===== config.mk =====
export PLATFORM = ihp-sg13g2
export DESIGN_NAME = fp_unpacker_flat
export DESIGN_NICKNAME = d
export VERILOG_FILES = /design/src/rtl/fp_unpacker_if.sv /design/src/rtl/fp_unpacker.sv /design/src/flat_wrapper.sv
export SDC_FILE = /design/constraint.sdc
export NUM_CORES = 1
export LEC_CHECK = 0
export BUFFER_PORTS_ARGS = -buffer_cell sg13g2_buf_1
export CAP_MARGIN = 5
export CORE_MARGIN = 24
export CORE_UTILIZATION = 50
export CTS_BUF_LIST = sg13g2_buf_4 sg13g2_buf_8
export DETAILED_ROUTE_END_ITERATION = 8
export PLACE_DENSITY = 0.75
export SLEW_MARGIN = 10
export SYNTH_ARGS = -nofsm -noshare
export SYNTH_HDL_FRONTEND = slang
export SYNTH_SLANG_ARGS = --single-unit

===== constraint.sdc =====
create_clock -name clk -period 1.7 [get_ports clk]
set_clock_uncertainty 0.2 [all_clocks]
set_input_delay 0 -clock clk [delete_from_list [all_inputs] [get_ports clk]]
set_output_delay 0 -clock clk [all_outputs]
set_load 0.02 [all_outputs]

===== src/rtl/fp_unpacker_if.sv =====
// Operand-side and result-side handshake bundle for fp_unpacker.
//   slave  : the unpacker (takes operands, produces unpacked results)
//   master : the producer/consumer pair driving and draining it
// Signals:
//   in_valid/in_ready/mode_fp/operand     operand handshake and payload
//   out_valid/out_ready                   result handshake
//   out_mode_fp/out_sign/out_exp/out_mant unpacked result
//   is_zero/is_inf/is_nan/is_snan/is_subnormal  operand classification
interface fp_unpacker_if;
    logic        in_valid;
    logic        in_ready;
    logic        mode_fp;
    logic [31:0] operand;
    logic        out_valid;
    logic        out_ready;
    logic        out_mode_fp;
    logic        out_sign;
    logic [7:0]  out_exp;
    logic [22:0] out_mant;
    logic        is_zero;
    logic        is_inf;
    logic        is_nan;
    logic        is_snan;
    logic        is_subnormal;

    modport slave (
        input  in_valid, mode_fp, operand, out_ready,
        output in_ready, out_valid, out_mode_fp, out_sign, out_exp, out_mant,
               is_zero, is_inf, is_nan, is_snan, is_subnormal
    );

    modport master (
        output in_valid, mode_fp, operand, out_ready,
        input  in_ready, out_valid, out_mode_fp, out_sign, out_exp, out_mant,
               is_zero, is_inf, is_nan, is_snan, is_subnormal
    );
endinterface


===== src/rtl/fp_unpacker.sv =====
// Unpacks an IEEE-754 half or single operand into sign / 8-bit single-bias
// exponent / 23-bit fraction, plus zero/inf/NaN/sNaN/subnormal flags.
// Half subnormals are normalised one bit per cycle in StNorm.
// Ports:
//   clk  rising-edge clock
//   rst  synchronous active-low reset
//   bus  fp_unpacker_if.slave (operand and result handshakes, result fields)
module fp_unpacker #(
    parameter int unsigned SP_EXP_BIAS = 127,
    parameter int unsigned HP_EXP_BIAS = 15
) (
    input  logic                 clk,
    input  logic                 rst,
    fp_unpacker_if.slave         bus
);
    localparam logic [7:0] REBIAS = 8'(SP_EXP_BIAS - HP_EXP_BIAS);
    // A half subnormal has the exponent of e=1; the first shift brings it to REBIAS.
    localparam logic [7:0] SUB_START_EXP = REBIAS + 8'd1;

    typedef enum logic [1:0] {StIdle, StNorm, StHold} state_e;

    state_e      state_q, state_d;
    logic        mode_q, mode_d;
    logic        sign_q, sign_d;
    logic [7:0]  exp_q, exp_d;
    logic [22:0] mant_q, mant_d;
    logic        zero_q, zero_d;
    logic        inf_q, inf_d;
    logic        nan_q, nan_d;
    logic        snan_q, snan_d;
    logic        sub_q, sub_d;
    // Normalisation working registers, kept apart so outputs hold their old values in StNorm.
    logic [10:0] norm_m_q, norm_m_d;
    logic [7:0]  norm_e_q, norm_e_d;

    logic [7:0]  s_e;
    logic [22:0] s_f;
    logic [4:0]  h_e;
    logic [9:0]  h_f;

    assign s_e = bus.operand[30:23];
    assign s_f = bus.operand[22:0];
    assign h_e = bus.operand[14:10];
    assign h_f = bus.operand[9:0];

    always_comb begin
        state_d  = state_q;
        mode_d   = mode_q;
        sign_d   = sign_q;
        exp_d    = exp_q;
        mant_d   = mant_q;
        zero_d   = zero_q;
        inf_d    = inf_q;
        nan_d    = nan_q;
        snan_d   = snan_q;
        sub_d    = sub_q;
        norm_m_d = norm_m_q;
        norm_e_d = norm_e_q;

        unique case (state_q)
            StIdle: begin
                if (bus.in_valid) begin
                    mode_d = bus.mode_fp;
                    if (bus.mode_fp) begin
                        sign_d  = bus.operand[31];
                        exp_d   = s_e;
                        mant_d  = s_f;
                        zero_d  = (s_e == 8'd0) && (s_f == 23'd0);
                        sub_d   = (s_e == 8'd0) && (s_f != 23'd0);
                        inf_d   = (&s_e) && (s_f == 23'd0);
                        nan_d   = (&s_e) && (s_f != 23'd0);
                        snan_d  = (&s_e) && (s_f != 23'd0) && !s_f[22];
                        state_d = StHold;
                    end else begin
                        sign_d = bus.operand[15];
                        zero_d = (h_e == 5'd0) && (h_f == 10'd0);
                        sub_d  = (h_e == 5'd0) && (h_f != 10'd0);
                        inf_d  = (&h_e) && (h_f == 10'd0);
                        nan_d  = (&h_e) && (h_f != 10'd0);
                        snan_d = (&h_e) && (h_f != 10'd0) && !h_f[9];
                        if ((h_e == 5'd0) && (h_f != 10'd0)) begin
                            norm_m_d = {1'b0, h_f};
                            norm_e_d = SUB_START_EXP;
                            state_d  = StNorm;
                        end else begin
                            mant_d = {h_f, 13'd0};
                            if (h_e == 5'd0) begin
                                exp_d = 8'd0;
                            end else if (&h_e) begin
                                exp_d = 8'hFF;
                            end else begin
                                exp_d = {3'd0, h_e} + REBIAS;
                            end
                            state_d = StHold;
                        end
                    end
                end
            end
            StNorm: begin
                norm_m_d = {norm_m_q[9:0], 1'b0};
                norm_e_d = norm_e_q - 8'd1;
                // Stop once the leading one reaches the implicit-bit position.
                if (norm_m_d[10]) begin
                    exp_d   = norm_e_d;
                    mant_d  = {norm_m_d[9:0], 13'd0};
                    state_d = StHold;
                end
            end
            StHold: begin
                if (bus.out_ready) begin
                    state_d = StIdle;
                end
            end
            default: state_d = StIdle;
        endcase
    end

    always_ff @(posedge clk) begin
        if (!rst) begin
            state_q  <= StIdle;
            mode_q   <= 1'b0;
            sign_q   <= 1'b0;
            exp_q    <= 8'd0;
            mant_q   <= 23'd0;
            zero_q   <= 1'b0;
            inf_q    <= 1'b0;
            nan_q    <= 1'b0;
            snan_q   <= 1'b0;
            sub_q    <= 1'b0;
            norm_m_q <= 11'd0;
            norm_e_q <= 8'd0;
        end else begin
            state_q  <= state_d;
            mode_q   <= mode_d;
            sign_q   <= sign_d;
            exp_q    <= exp_d;
            mant_q   <= mant_d;
            zero_q   <= zero_d;
            inf_q    <= inf_d;
            nan_q    <= nan_d;
            snan_q   <= snan_d;
            sub_q    <= sub_d;
            norm_m_q <= norm_m_d;
            norm_e_q <= norm_e_d;
        end
    end

    assign bus.in_ready     = (state_q == StIdle);
    assign bus.out_valid    = (state_q == StHold);
    assign bus.out_mode_fp  = mode_q;
    assign bus.out_sign     = sign_q;
    assign bus.out_exp      = exp_q;
    assign bus.out_mant     = mant_q;
    assign bus.is_zero      = zero_q;
    assign bus.is_inf       = inf_q;
    assign bus.is_nan       = nan_q;
    assign bus.is_snan      = snan_q;
    assign bus.is_subnormal = sub_q;
endmodule


===== src/flat_wrapper.sv =====
// flat-port wrapper written by rule: the top's interface ports become plain ports
module fp_unpacker_flat 
#(
    parameter int unsigned SP_EXP_BIAS = 127,
    parameter int unsigned HP_EXP_BIAS = 15
)
  (clk, rst, bus_in_valid, bus_mode_fp, bus_operand, bus_out_ready, bus_in_ready, bus_out_valid, bus_out_mode_fp, bus_out_sign, bus_out_exp, bus_out_mant, bus_is_zero, bus_is_inf, bus_is_nan, bus_is_snan, bus_is_subnormal);
  fp_unpacker_if bus_i ();
  input  logic clk;
  input  logic rst;
  input wire logic [$bits(bus_i.in_valid)-1:0] bus_in_valid;
  input wire logic [$bits(bus_i.mode_fp)-1:0] bus_mode_fp;
  input wire logic [$bits(bus_i.operand)-1:0] bus_operand;
  input wire logic [$bits(bus_i.out_ready)-1:0] bus_out_ready;
  output wire logic [$bits(bus_i.in_ready)-1:0] bus_in_ready;
  output wire logic [$bits(bus_i.out_valid)-1:0] bus_out_valid;
  output wire logic [$bits(bus_i.out_mode_fp)-1:0] bus_out_mode_fp;
  output wire logic [$bits(bus_i.out_sign)-1:0] bus_out_sign;
  output wire logic [$bits(bus_i.out_exp)-1:0] bus_out_exp;
  output wire logic [$bits(bus_i.out_mant)-1:0] bus_out_mant;
  output wire logic [$bits(bus_i.is_zero)-1:0] bus_is_zero;
  output wire logic [$bits(bus_i.is_inf)-1:0] bus_is_inf;
  output wire logic [$bits(bus_i.is_nan)-1:0] bus_is_nan;
  output wire logic [$bits(bus_i.is_snan)-1:0] bus_is_snan;
  output wire logic [$bits(bus_i.is_subnormal)-1:0] bus_is_subnormal;
  assign bus_i.in_valid = bus_in_valid;
  assign bus_i.mode_fp = bus_mode_fp;
  assign bus_i.operand = bus_operand;
  assign bus_i.out_ready = bus_out_ready;
  assign bus_in_ready = bus_i.in_ready;
  assign bus_out_valid = bus_i.out_valid;
  assign bus_out_mode_fp = bus_i.out_mode_fp;
  assign bus_out_sign = bus_i.out_sign;
  assign bus_out_exp = bus_i.out_exp;
  assign bus_out_mant = bus_i.out_mant;
  assign bus_is_zero = bus_i.is_zero;
  assign bus_is_inf = bus_i.is_inf;
  assign bus_is_nan = bus_i.is_nan;
  assign bus_is_snan = bus_i.is_snan;
  assign bus_is_subnormal = bus_i.is_subnormal;
  fp_unpacker #(.SP_EXP_BIAS(SP_EXP_BIAS), .HP_EXP_BIAS(HP_EXP_BIAS)) u_core (.clk(clk), .rst(rst), .bus(bus_i));
endmodule

## Yosys cells after proc, flatten, opt, wreduce, memory -nomap -nowiden

Cells that the tools add are included.

- Bits in registers: 58
- Input port bits: 37
- Output and inout port bits: 40
- Word-level logic and storage cells: 80

- Add/sub/neg operators: 2
- Equality and inequality tests: 8
- Muxes and demuxes: 32
- Reductions and logical operators: 26

Operators by type and width:

| cell | number |
|---|---|
| two-way mux 23 bit | 4 |
| two-way mux 8 bit | 9 |
| case mux 23 bit (2 select lines) | 1 |
| case mux 8 bit (2 select lines) | 2 |
| two-way mux 10 bit | 3 |
| zero test 23 bit | 1 |
| nonzero test 23 bit | 1 |
| case mux 10 bit (2 select lines) | 1 |
| logical AND 1 bit | 10 |
| zero test 10 bit | 1 |
| two-way mux 2 bit | 5 |
| nonzero test 10 bit | 1 |
| adder 5 x 7 -> 8 bit (second input constant) | 1 |
| zero test 8 bit | 1 |
| AND reduction 4 bit | 2 |
| AND reduction 8 bit | 1 |
| subtractor 8 x 1 -> 8 bit (second input constant) | 1 |
| two-way mux 1 bit | 6 |
| != test 2 bit (second input constant) | 3 |
| case mux 2 bit (3 select lines) | 1 |
| zero test 5 bit | 1 |
| AND reduction 5 bit | 1 |
| != test 2 x 1 -> 1 bit (second input constant) | 2 |
| != test 3 bit (second input constant) | 1 |
| 7 further kinds | 8 |

## Longest topological paths before layout

Gate-level depths: netlist of the first run.

- Depth after elaboration: 7
- Gate-level depth with buffers: 8

## Least setup slack after synthesis of the first run

OpenSTA, ideal clock, no wires.

- Path kind: flip-flop to flip-flop
- From: register u_core.state_q[1]
- To: register u_core.exp_q[2] (netlist: u_core.bus.out_exp[2])
- Arrival time: 993 ps
- Data required time: 1375 ps
- Setup slack: 382 ps
- Stages on the path, launching flop included: 7
- Path buffers: 1
- Clock period less this slack: 1318 ps
- Cells stage by stage: dfrbpq_1 -> nor2_2 -> nand4_1 -> o21ai_1 -> buf_4 -> nand2_1 -> a21oi_2

- Cells in the longest elaborated chain, start to end: 3

RTL lines:

| what | RTL line | source |
|---|---|---|
| from (decl) | fp_unpacker.sv:22 | `state_e state_q, state_d;` |
| from (signal assigned) | fp_unpacker.sv:120 | `state_q <= StIdle;` |
| from (signal assigned) | fp_unpacker.sv:133 | `state_q <= state_d;` |
| zero test 2 bit * | -- |  |
| via bus_in_ready | flat_wrapper.sv:15 | `output wire logic [$bits(bus_i.in_ready)-1:0] bus_in_ready;` |
| != test 3 bit (no source line) (tied with other cells) | -- |  |
| AND reduction 4 bit (no source line) | -- |  |
| to (signal assigned) | fp_unpacker.sv:136 | `exp_q <= exp_d;` |
| to (decl) | fp_unpacker.sv:25 | `logic [7:0] exp_q, exp_d;` |

Mark *: on every way through the listed nets, which the timed path passes. The rest lies on a longest branch.
A chain may end at the register's enable or synchronous reset.

## Worst setup path after layout of the first run

- From: input bus_operand[11]
- To: register u_core.inf_q (netlist: u_core.bus.is_inf)

- Cells in the longest elaborated chain, start to end: 3

RTL lines:

| what | RTL line | source |
|---|---|---|
| from (decl) | flat_wrapper.sv:13 | `input wire logic [$bits(bus_i.operand)-1:0] bus_operand;` |
| zero test 23 bit or AND reduction 5 bit (tied branches) | fp_unpacker.sv:70, fp_unpacker.sv:78 |  |
| logical AND 1 bit (on tied branches) | fp_unpacker.sv:70, fp_unpacker.sv:78 |  |
| two-way mux 1 bit * | fp_unpacker.sv:64 | `if (bus.mode_fp) begin` |
| to (signal assigned) | fp_unpacker.sv:139 | `inf_q <= inf_d;` |
| to (decl) | fp_unpacker.sv:28 | `logic inf_q, inf_d;` |

Mark *: on every way between the ends. The rest lies on a longest branch, timed or not.

==> Flow_metrics.wiki, run 1 <==
{| class="wikitable"
! Metric !! Value
|-
| Fin nets || 637
|-
| H-Tree Depth || 4
|-
| Clock tree from TritonCTS || done
|-
| Metal4 routed wirelength || 1.20 mm
|-
| Cell with the largest stage delay on the worst path || dlygate4sd3_1
|-
| Combinational family with the most area after synthesis || simple AND/OR/NAND/NOR gates
|-
| Initial antenna violation count || 0
|-
| Critical Path AT || 1.65 ns
|-
| Relative slew slack || 86.1%
|-
| Worst slew pin tran || 0.347 ns
|-
| Crit path capture type || flop
|-
| Status || complete, but fails checks
|-
| Total power || 3.42 mW
|-
| DRC viols || 0
|-
| Average routed wire per standard cell || 25.1 µm
|-
| Min cycle time layout || 1.66 ns
|-
| Xor and xnor area share after synthesis || 1.18%
|-
| Netlist cell types || 38
|-
| Final critical-path share of the clock period || 97.5%
|-
| Fin. Hold Viols || 0
|-
| Critical hold path startpoint || u_core.norm_m_q[8]
|-
| Leak pwr || 274 nW
|-
| Crit path max fanout || 5
|-
| Share of the synthesized area in compound gates (AO/OA/AOI/OAI) || 20.0%
|-
| Via-to-Cell Ratio || 6.00
|-
| Fraction of final layout cells with drive strength greater than 1 || 9.44%
|-
| Count of warnings emitted by yosys || 1
|-
| Cell area after technology mapping || 6170 µm²
|-
| Unrepaired setup endpoints after global routing || false
|-
| Area overhead of the layout relative to synthesis || 34.2%
|-
| Worst Path Required || 1.70 ns
|-
| Residual antenna-violating net count after detailed routing || 0
|-
| Full die area || 25300 µm²
|-
| Number of standard cells in the layout, taps in and fillers out || 604
|-
| Core Area || 11700 µm²
|-
| TritonRoute pass-1 iters || 4
|-
| Clock transition at path regs || 0.03 ns
|-
| Max-fanout violation count || 1
|-
| Post-synthesis mux area share || 1.77%
|-
| Well Taps || 0
|-
| Placed insts || 533
|-
| Violations in the final reports || max-fanout violations
|-
| Crit start category || input pin
|-
| Accumulated negative setup slack || 0 ns
|-
| Global-route congestion overflow total || 0
|-
| PD cells || 414 nW/µm²
|-
| Number of instances in the synthesized netlist || 387
|-
| I/O pin cnt || 77
|-
| Worst-Skew Late Latency || 0.33 ns
|-
| Buffer cell driving the clock tree root || buf_4
|-
| Top routing layer in use || Metal4
|-
| Quantity of I/O buffers inserted on ports || 76
|-
| Synth Flop Type || dfrbpq_1
|-
| Violation count after the first detailed-route iteration || 312
|-
| Type of the tightest min-delay check || flop to flop
|-
| Overall die height || 159 µm
|-
| Crit path launch || bus_operand[11]
|-
| Placed wire-length estimate after detailed placement || 11.3 mm
|-
| Initial Utilization || 52.6%
|-
| Via count of the first global-routing pass || 3577
|-
| Critical-path cell list || dlygate4sd3_1 -> buf_1 -> nor4_2 -> nand4_1 -> dlygate4sd3_1 -> nor2_1 -> a22oi_1 -> a21oi_1
|-
| Detailed-routing wirelength on Metal2 || 7.31 mm
|-
| Final routed wirelength across all metal layers || 15.2 mm
|-
| Maximum buffer depth of the clock tree || 2
|-
| Global-route total usage across every layer || 8.15%
|-
| Synthesized area per cell || 15.9 µm²
|-
| Crit path top cell by count || dlygate4sd3_1
|-
| Maximum number of pins on one net before global-route repair || 17
|-
| GP Congestion || 0.520
|-
| Number of pins exceeding their max-slew limit in the final report || 0
|-
| Post-synthesis simple-gate area fraction || 24.1%
|-
| Maximum ir drop on the vdd rail || 4.97 mV
|-
| Max-Cap Viols || 0
|-
| Critical path type || input pin to flop
|-
| Diodes inserted || 0
|-
| Number of buffers created by CTS || 17
|-
| Proportion of synthesized chip area in sequential cells || 46.1%
|-
| Flops & latches, synth || 58
|-
| First-pass GRT wire length || 23.6 mm
|-
| Metal3 Wirelength || 6.68 mm
|-
| Achievable frequency || 0.603 GHz
|-
| Sink count of the clock tree || 58
|-
| Setup violation total in the final timing report || 0
|-
| Std cell rows || 28
|-
| Die span in x || 159 µm
|-
| Worst hold slack across all endpoints || 0.0897 ns
|-
| Final Core Density || 70.5%
|-
| Largest stage delay on the critical path || 0.47 ns
|-
| Vias || 3621
|-
| Worst reg2reg startpoint || u_core.state_q[1]
|}
critical path, delay by kind of cell:
kind            cells  cell delay (ns)
simple gates        3             0.49
buf+inv             3             0.97
compound gates      2             0.19
synthesized netlist by cell type, types with 3 or more instances:
master     n  area (µm²)
dfrbpq_1  58        2840
nand2_1   48         348
a21oi_1   36         327
o21ai_1   36         327
nor2_1    29         210
a22oi_1   20         217
nand3_1   18         163
a21o_1    15         191
and2_1    14         127
buf_1     14         102
a21oi_2   10         145
nand2_2   10         109
buf_8      6         142
inv_1      6        32.7
mux2_1     6         109
nand4_1    6        65.3
nor3_1     6        54.4
buf_2      5        45.4
nor2b_1    5        45.4
nor4_2     5         109
nand2b_1   4        36.3
nor4_1     4        43.5
buf_4      3        43.5
xnor2_1    3        43.5
layer usage:
| layer | vias to the layer above | GRT usage [%] |
|---|---|---|
| Metal3 | 184 | 12.5 |
| Metal2 | 1650 | 20.3 |
| Metal1 | 1787 | - |
| Metal4 | 0 | 0.771 |
| Metal5 | - | 0 |
per-stage QoR:
stage	setup slack [ns]	cell area, µm²
4_1_cts	0.0169	8240
6_report	0.0423	8280
5_1_grt	0.00189	8280
3_5_place_dp	0.157	7080
3_3_place_gp	0.173	7080
2_1_floorplan	0.382	6580
cell type report:
cell class	count	area, µm²
clock buffer	17	392
clock inverter	6	32.7
fill	546	3460
inverter	7	39.9
multi-input combinational	292	2920
sequential	58	2840
tie	58	421
timing repair buffer	166	1630
state kept, by name, indices dropped and copies added, names as in the netlist:
register / flops
u_core.bus.is_snan: 1
u_core.bus.out_exp: 8
u_core.bus.is_inf: 1
u_core.bus.out_mant: 23
u_core.bus.is_nan: 1
u_core.bus.is_subnormal: 1
u_core.bus.out_mode_fp: 1
u_core.norm_m_q: 10
u_core.norm_e_q: 8
u_core.bus.is_zero: 1
u_core.bus.out_sign: 1
u_core.state_q: 2
cells by family (layout without fill, tap and decap cells):
group,Yosys count,in the layout
multiplexers,6,6
buffers and inverters,36,196
AO/OA/AOI/OAI,119,119
XOR/XNOR,5,5
other,1,58
AND/OR/NAND/NOR,162,162
flip-flops,58,58
worst paths after layout:
path | to | slack, ns | depth (start not counted)
max | u_core.bus.is_inf | 0.04 | 8
min | u_core.norm_m_q[8] | 0.09 | 2
max reg2reg | u_core.norm_m_q[0] | 0.11 | 6
min reg2reg | u_core.norm_m_q[8] | 0.09 | 2
what timing repair did:
item,CTS,global route
hold endpoints to repair,58,0
resized for setup,0,4
setup buffers,0,4
endpoints found under the setup margin,0,16
hold buffers,45,0
report_power, final:
part	internal (mW)	total [mW]	switching [mW]
sequential	1.91	1.93	0.0177
clock	0.718	1.12	0.407
combinational	0.154	0.368	0.214
total	2.78	3.42	0.639
placed cells by master (no fill, tap or decap), drive strengths merged, types with 18 or more instances in the layout:
master	count
a21oi	46
a22oi	20
buf	139
dfrbpq	58
dlygate4sd3	44
nand2	58
nand3	18
nor2	31
o21ai	36
tiehi	58
No activity file was read; power rests on OpenSTA's default activity.
==> inputs of run 2 (changes only) <==
CORE_UTILIZATION = 30   (was 50)
PLACE_DENSITY = not set   (was 0.75)
==> run 2 against run 1 <==
  * The flow still finishes with violations (max-fanout violations)
  * First-iteration DRC count down 11%
  * Sequential share of layout area grew 0.50 points
  * Setup slack better by 0.027 ns
  * Critical path depth is 1 higher
  * Cell count fell by 0.99%
  * Routed wire length up 1.9%
  * Sequential power about the same
  * Hold slack worse by 0.068 ns
  * Power increased by 0.78%
==> Flow_metrics.wiki, run 2 (synthesis gave the netlist of run 1 again) <==
{| class="wikitable"
! Metric !! Value
|-
| Status || complete, but fails checks (unchanged)
|-
| Violations in the final reports || max-fanout violations (unchanged)
|-
| Commonest non-fill, non-tap cell in the layout || buf_1 (unchanged)
|-
| Diodes inserted || 0 (unchanged)
|-
| GP Congestion || 0.520 (about the same)
|-
| Maximum buffer depth of the clock tree || 2 (unchanged)
|-
| Number of buffers created by CTS || 17 (unchanged)
|-
| Achievable frequency || 0.613 GHz (was 0.603 GHz)
|-
| Clock tree from TritonCTS || done (unchanged)
|-
| Area overhead of the layout relative to synthesis || 32.2% (was 34.2%)
|-
| Buffer cell driving the clock tree root || buf_8 (was buf_4)
|-
| Worst-Skew Late Latency || 0.23 ns (was 0.33 ns)
|-
| Crit path max fanout || 4 (was 5)
|-
| Fin. Hold Viols || 0 (unchanged)
|-
| Number of standard cells in the layout, taps in and fillers out || 598 (was 604)
|-
| Clock transition at path regs || 0.03 ns (about the same)
|-
| Endpoint of the worst register-to-register path || u_core.bus.out_mant[9] (was u_core.norm_m_q[0])
|-
| Std cell rows || 37 (was 28)
|-
| Worst reg2reg startpoint || u_core.state_q[1] (unchanged)
|-
| Leak pwr || 778 nW (was 274 nW)
|-
| Cell with the largest stage delay on the worst path || dlygate4sd3_1 (unchanged)
|-
| Fin nets || 631 (was 637)
|-
| First-pass GRT wire length || 23.9 mm (was 23.6 mm)
|-
| Post-layout instance area || 8160 µm² (was 8280 µm²)
|-
| Worst hold path depth || 4 (was 2)
|-
| Die span in x || 191 µm (was 159 µm)
|-
| Vias || 3451 (was 3621)
|-
| Via-to-Cell Ratio || 5.77 (was 6.00)
|-
| Most frequent cells in the layout || buf_1, dfrbpq_1, tiehi, nand2_1, dlygate4sd3_1 (unchanged)
|-
| Residual antenna-violating net count after detailed routing || 0 (unchanged)
|-
| TritonRoute pass-1 iters || 5 (was 4)
|-
| Max-Cap Viols || 0 (unchanged)
|-
| PD cells || 423 nW/µm² (was 414 nW/µm²)
|-
| DRC viols || 0 (unchanged)
|-
| Worst hold slack across all endpoints || 0.0219 ns (was 0.0897 ns)
|-
| Crit path capture type || flop (unchanged)
|-
| Critical path type || input pin to flop (unchanged)
|-
| Initial Utilization || 30.8% (was 52.6%)
|-
| Initial antenna violation count || 0 (unchanged)
|-
| Max-fanout violation count || 1 (unchanged)
|-
| Min cycle time layout || 1.63 ns (was 1.66 ns)
|-
| Global-route total usage across every layer || 5.89% (was 8.15%)
|-
| Total power || 3.45 mW (was 3.42 mW)
|-
| Largest stage delay on the critical path || 0.38 ns (was 0.47 ns)
|-
| Flip-flop count of the largest register, all copies and words added || 23 (unchanged)
|-
| Core Area || 20000 µm² (was 11700 µm²)
|-
| Placed wire-length estimate after detailed placement || 12.4 mm (was 11.3 mm)
|-
| Quantity of I/O buffers inserted on ports || 76 (unchanged)
|-
| Full die area || 36600 µm² (was 25300 µm²)
|-
| Relative slew slack || 85.6% (was 86.1%)
|-
| Setup violation total in the final timing report || 0 (unchanged)
|-
| Critical Path AT || 1.54 ns (was 1.65 ns)
|-
| Crit path buffers/inverters || 4 (was 3)
|-
| Fraction of final layout cells with drive strength greater than 1 || 9.53% (was 9.44%)
|-
| Number of pins exceeding their max-slew limit in the final report || 0 (unchanged)
|-
| Maximum number of pins on one net before global-route repair || 17 (unchanged)
|-
| Placement-stage cell area || 7070 µm² (was 7080 µm²)
|-
| Via count of the first global-routing pass || 3531 (was 3577)
|-
| Final critical-path share of the clock period || 95.9% (was 97.5%)
|-
| Final routed wirelength across all metal layers || 15.5 mm (was 15.2 mm)
|-
| Overall die height || 191 µm (was 159 µm)
|-
| Global-route congestion overflow total || 0 (unchanged)
|-
| Category of cells accounting for the largest share of critical-path delay || buffers and inverters (unchanged)
|-
| Maximum ir drop on the vdd rail || 6.69 mV (was 4.97 mV)
|-
| Crit start category || input pin (unchanged)
|-
| H-Tree Depth || 4 (unchanged)
|-
| Average routed wire per standard cell || 25.9 µm (was 25.1 µm)
|-
| I/O pin cnt || 77 (unchanged)
|-
| Worst Path Required || 1.61 ns (was 1.70 ns)
|-
| Filler Cells Inserted || 1276 (was 546)
|-
| Worst Hold End || u_core.bus.out_mant[13] (was u_core.norm_m_q[8])
|-
| Critical hold path startpoint || bus_operand[13] (was u_core.norm_m_q[8])
|-
| R2r setup slk || 0.08 ns (was 0.11 ns)
|-
| Type of the tightest min-delay check || input pin to flop (was flop to flop)
|-
| Final Core Density || 40.8% (was 70.5%)
|-
| Well Taps || 0 (unchanged)
|-
| Placed insts || 534 (was 533)
|-
| FF-to-FF path depth || 5 (was 6)
|-
| Violation count after the first detailed-route iteration || 277 (was 312)
|-
| Critical-path cell list || dlygate4sd3_1 -> buf_1 -> nor2_1 -> and4_2 -> o21ai_1 -> buf_2 -> a22oi_1 -> dlygate4sd3_1 -> nor2_1 (was dlygate4sd3_1 -> buf_1 -> nor4_2 -> nand4_1 -> dlygate4sd3_1 -> nor2_1 -> a22oi_1 -> a21oi_1)
|-
| Worst slew pin tran || 0.360 ns (was 0.347 ns)
|-
| Sink count of the clock tree || 58 (unchanged)
|}
## run 2: area by class of cell
type	instances	area [µm²]	area share [%]
sequential	58	2840	34.8
clock buffer	17	401	4.92
clock inverter	6	32.7	0.400
multi-input combinational	292	2910	35.7
tie	58	421	5.16
inverter	7	39.9	0.489
timing repair buffer	160	1510	18.5
## run 2: layer usage
| layer | vias to the layer above | wire length [µm] | part of all wire [%] | global-route usage (%) |
|---|---|---|---|---|
| Metal2 | 1568 | 7610 | 49 | 14.2 |
| Metal4 | 0 | 606 | 3.9 | 0.0245 |
| Metal1 | 1770 | - | - | - |
| Metal5 | - | 0 | 0 | 0 |
| Metal3 | 113 | 7260 | 47 | 9.78 |
## run 2: repair_timing
item                                    4_1_cts  5_1_grt
hold endpoints to repair                     50        0
gates resized for setup                       0        5
endpoints found under the setup margin        0       18
hold buffers                                 37        0
setup buffers                                 0        4
## run 2: worst max-delay path by stage
| stage | cells past startpoint | to | from |
|---|---|---|---|
| final | 9 | u_core.bus.out_mant[9] | bus_operand[0] |
| after global routing | 8 | u_core.bus.out_mant[12] | u_core.state_q[0] |
| after CTS | 8 | u_core.bus.out_mant[14] | bus_operand[1] |
| after detailed placement | 7 | u_core.bus.out_mant[15] | bus_operand[8] |
| after global placement | 7 | u_core.bus.out_mant[15] | bus_operand[8] |
| after floorplan | 6 | u_core.bus.out_exp[2] | u_core.state_q[1] |
## run 2: power breakdown
group / internal (mW) / total (mW) / switching [mW]
combinational: 0.152 / 0.368 / 0.216
sequential: 1.91 / 1.93 / 0.0182
clock: 0.736 / 1.15 / 0.412
## run 2: per-stage QoR
stage          setup slack (ns)  TNS (ns)
2_1_floorplan             0.382         0
3_3_place_gp              0.109         0
3_5_place_dp             0.0671         0
4_1_cts                 0.00529         0
5_1_grt                 -0.0468   -0.0877
6_report                 0.0691         0
## run 2: worst reg2reg max path, stage delays in order (launching register included)
cell and delay (ns):
dfrbpq_1 0.21, buf_1 0.14, nor4_2 0.35, a22oi_1 0.15, dlygate4sd3_1 0.41, nor2_1 0.05
==> inputs of run 3 (changes only) <==
CORE_ASPECT_RATIO = 1.5   (was not set)
==> run 3 against run 2 <==
  * The flow finishes with violations (negative hold slack, max-fanout violations)
  * Combinational power up 1%
  * Setup slack worse by 0.033 ns
  * Clock power about the same
  * Hold slack worse by 0.022 ns
  * Flip-flop and latch count unchanged
  * Sequential share of layout area down 0.070 points
  * Register-to-register slack better by 0.12 ns
  * Design area up 0.20%
  * Non-clock buffer count down 1
  * Cell count down 0.17%
  * Via count up 2.1%
  * Highest routed layer unchanged
==> Flow_metrics.wiki, run 3 (synthesis gave the netlist of run 1 again) <==
{| class="wikitable"
! Metric !! Value
|-
| PD cells || 423 nW/µm² (about the same)
|-
| Maximum ir drop on the vdd rail || 4.36 mV (was 6.69 mV)
|-
| H-Tree Depth || 4 (unchanged)
|-
| Maximum buffer depth of the clock tree || 2 (unchanged)
|-
| Maximum number of pins on one net before global-route repair || 17 (unchanged)
|-
| Die span in x || 165 µm (was 191 µm)
|-
| Initial antenna violation count || 0 (unchanged)
|-
| First-pass GRT wire length || 24.3 mm (was 23.9 mm)
|-
| Min cycle time layout || 1.66 ns (was 1.63 ns)
|-
| Initial Utilization || 31.1% (was 30.8%)
|-
| Number of standard cells in the layout, taps in and fillers out || 597 (was 598)
|-
| Detailed-routing wirelength on Metal2 || 8.62 mm (was 7.61 mm)
|-
| Relative slew slack || 80.2% (was 85.6%)
|-
| Placed wire-length estimate after detailed placement || 12.5 mm (was 12.4 mm)
|-
| Well Taps || 0 (unchanged)
|-
| Commonest non-fill, non-tap cell in the layout || buf_1 (unchanged)
|-
| Quantity of I/O buffers inserted on ports || 76 (unchanged)
|-
| Fin. Hold Viols || 1 (was 0)
|-
| Largest stage delay on the critical path || 0.38 ns (about the same)
|-
| Number of buffers created by CTS || 17 (unchanged)
|-
| Number of pins exceeding their max-slew limit in the final report || 0 (unchanged)
|-
| Cell with the largest stage delay on the worst path || dlygate4sd3_1 (unchanged)
|-
| Critical path type || input pin to flop (unchanged)
|-
| Sink count of the clock tree || 58 (unchanged)
|-
| Placed insts || 536 (was 534)
|-
| Filler Cells Inserted || 1241 (was 1276)
|-
| GP Congestion || 0.527 (was 0.520)
|-
| Crit start category || input pin (unchanged)
|-
| PnR worst setup slack || 0.0364 ns (was 0.0691 ns)
|-
| Crit path top cell by count || buf_2
|-
| Core Area || 19800 µm² (was 20000 µm²)
|-
| Critical-path cell list || dlygate4sd3_1 -> buf_1 -> nor4_2 -> nand4_1 -> a221oi_1 -> buf_2 -> buf_2 -> nand2_1 -> a21oi_1 (was dlygate4sd3_1 -> buf_1 -> nor2_1 -> and4_2 -> o21ai_1 -> buf_2 -> a22oi_1 -> dlygate4sd3_1 -> nor2_1)
|-
| Area overhead of the layout relative to synthesis || 32.5% (was 32.2%)
|-
| Via count of the first global-routing pass || 3507 (was 3531)
|-
| Overall die height || 224 µm (was 191 µm)
|-
| Placement-stage cell area || 7120 µm² (was 7070 µm²)
|-
| Category of cells accounting for the largest share of critical-path delay || buffers and inverters (unchanged)
|-
| Global-route congestion overflow total || 0 (unchanged)
|-
| FF+latch area || 2840 µm² (unchanged)
|-
| Post-layout instance area || 8170 µm² (was 8160 µm²)
|-
| Status || complete, but fails checks (unchanged)
|-
| Crit path buffers/inverters || 4 (unchanged)
|-
| Clock transition at path regs || 0.03 ns (about the same)
|-
| Clock tree from TritonCTS || done (unchanged)
|-
| Worst-Skew Late Latency || 0.23 ns (about the same)
|-
| Type of the tightest min-delay check || input pin to flop (unchanged)
|-
| Multi-input gate area in the final layout || 2910 µm² (about the same)
|-
| Metal3 Wirelength || 6.62 mm (was 7.26 mm)
|-
| Worst hold slack across all endpoints || -0.000122 ns (was 0.0219 ns)
|-
| Std cell rows || 45 (was 37)
|-
| Residual antenna-violating net count after detailed routing || 0 (unchanged)
|-
| Average routed wire per standard cell || 26.6 µm (was 25.9 µm)
|-
| Max-Cap Viols || 0 (unchanged)
|-
| Most frequent cells in the layout || buf_1, dfrbpq_1, tiehi, nand2_1, dlygate4sd3_1 (unchanged)
|-
| Crit path max fanout || 8 (was 4)
|-
| Worst slew pin tran || 0.496 ns (was 0.360 ns)
|-
| Flip-flop count of the largest register, all copies and words added || 23 (unchanged)
|-
| Worst Path Required || 1.60 ns (was 1.61 ns)
|-
| Violations in the final reports || negative hold slack, max-fanout violations (was max-fanout violations)
|-
| Max-fanout violation count || 1 (unchanged)
|-
| Fin nets || 630 (was 631)
|-
| Full die area || 36900 µm² (was 36600 µm²)
|-
| Final critical-path share of the clock period || 97.9% (was 95.9%)
|-
| Leak pwr || 773 nW (was 778 nW)
|-
| Achievable frequency || 0.601 GHz (was 0.613 GHz)
|-
| Place WS || 0.181 ns (was 0.0671 ns)
|-
| Fraction of final layout cells with drive strength greater than 1 || 9.88% (was 9.53%)
|-
| Buffer cell driving the clock tree root || buf_8 (unchanged)
|-
| Setup violation total in the final timing report || 0 (unchanged)
|-
| TritonRoute pass-1 iters || 4 (was 5)
|-
| Global-route total usage across every layer || 5.99% (was 5.89%)
|-
| Metal4 routed wirelength || 640 µm (was 606 µm)
|-
| Diodes inserted || 0 (unchanged)
|-
| Critical Path AT || 1.57 ns (was 1.54 ns)
|-
| Violation count after the first detailed-route iteration || 212 (was 277)
|-
| Via-to-Cell Ratio || 5.90 (was 5.77)
|-
| Crit path capture type || flop (unchanged)
|-
| Vias || 3524 (was 3451)
|-
| DRC viols || 0 (unchanged)
|-
| Final Core Density || 41.2% (was 40.8%)
|-
| I/O pin cnt || 77 (unchanged)
|-
| Final routed wirelength across all metal layers || 15.9 mm (was 15.5 mm)
|}
## run 3: path summary, 6_finish.rpt
kind | from | end | slack (ns) | cells after the start
max reg2reg | u_core.state_q[1] | u_core.bus.out_exp[1] | 0.20 | 8
max | bus_operand[8] | u_core.bus.out_mant[15] | 0.04 | 9
min | bus_mode_fp | u_core.bus.is_nan | -0.0001 | 5
min reg2reg | u_core.norm_m_q[5] | u_core.norm_m_q[5] | 0.09 | 2
## run 3: area by class of cell
| cell class | instances | share of cell area, % |
|---|---|---|
| Tie cell | 58 | 5.15 |
| Clock buffer | 17 | 4.91 |
| Timing Repair Buffer | 159 | 18.7 |
| Clock inverter | 6 | 0.400 |
| Sequential cell | 58 | 34.8 |
| Multi-Input combinational cell | 292 | 35.6 |
| Inverter | 7 | 0.488 |
## run 3: layer usage
metal	GRT usage (%)	vias up	share of wire [%]
Metal1	-	1776	-
Metal2	15.6	1628	54
Metal3	8.92	120	42
Metal4	0.0593	0	4.0
Metal5	0	-	0
## run 3: repair_timing
item                       CTS  global route
setup endpoints to repair    0            16
resized for setup            0             2
setup buffers                0             1
hold endpoints to repair    47             0
hold buffers                37             0
## run 3: per-stage QoR
step	setup TNS, ns	total power, mW
3_5_place_dp	0	2.26
5_1_grt	-0.00945	3.58
2_1_floorplan	0	2.15
4_1_cts	0	3.48
3_3_place_gp	0	2.26
6_report	0	3.46
## run 3: power breakdown
part	internal (mW)	switching [mW]
clock network	0.735	0.416
registers	1.91	0.0177
logic	0.155	0.218
total	2.80	0.652
## run 3: worst reg2reg max path: stages (launching register included)
cell and delay, ns:
dfrbpq_1 0.19, buf_1 0.14, nor2b_1 0.14, buf_1 0.19, buf_1 0.21, nand2_1 0.13
nand3_1 0.07, nand2_2 0.06, a21oi_2 0.05
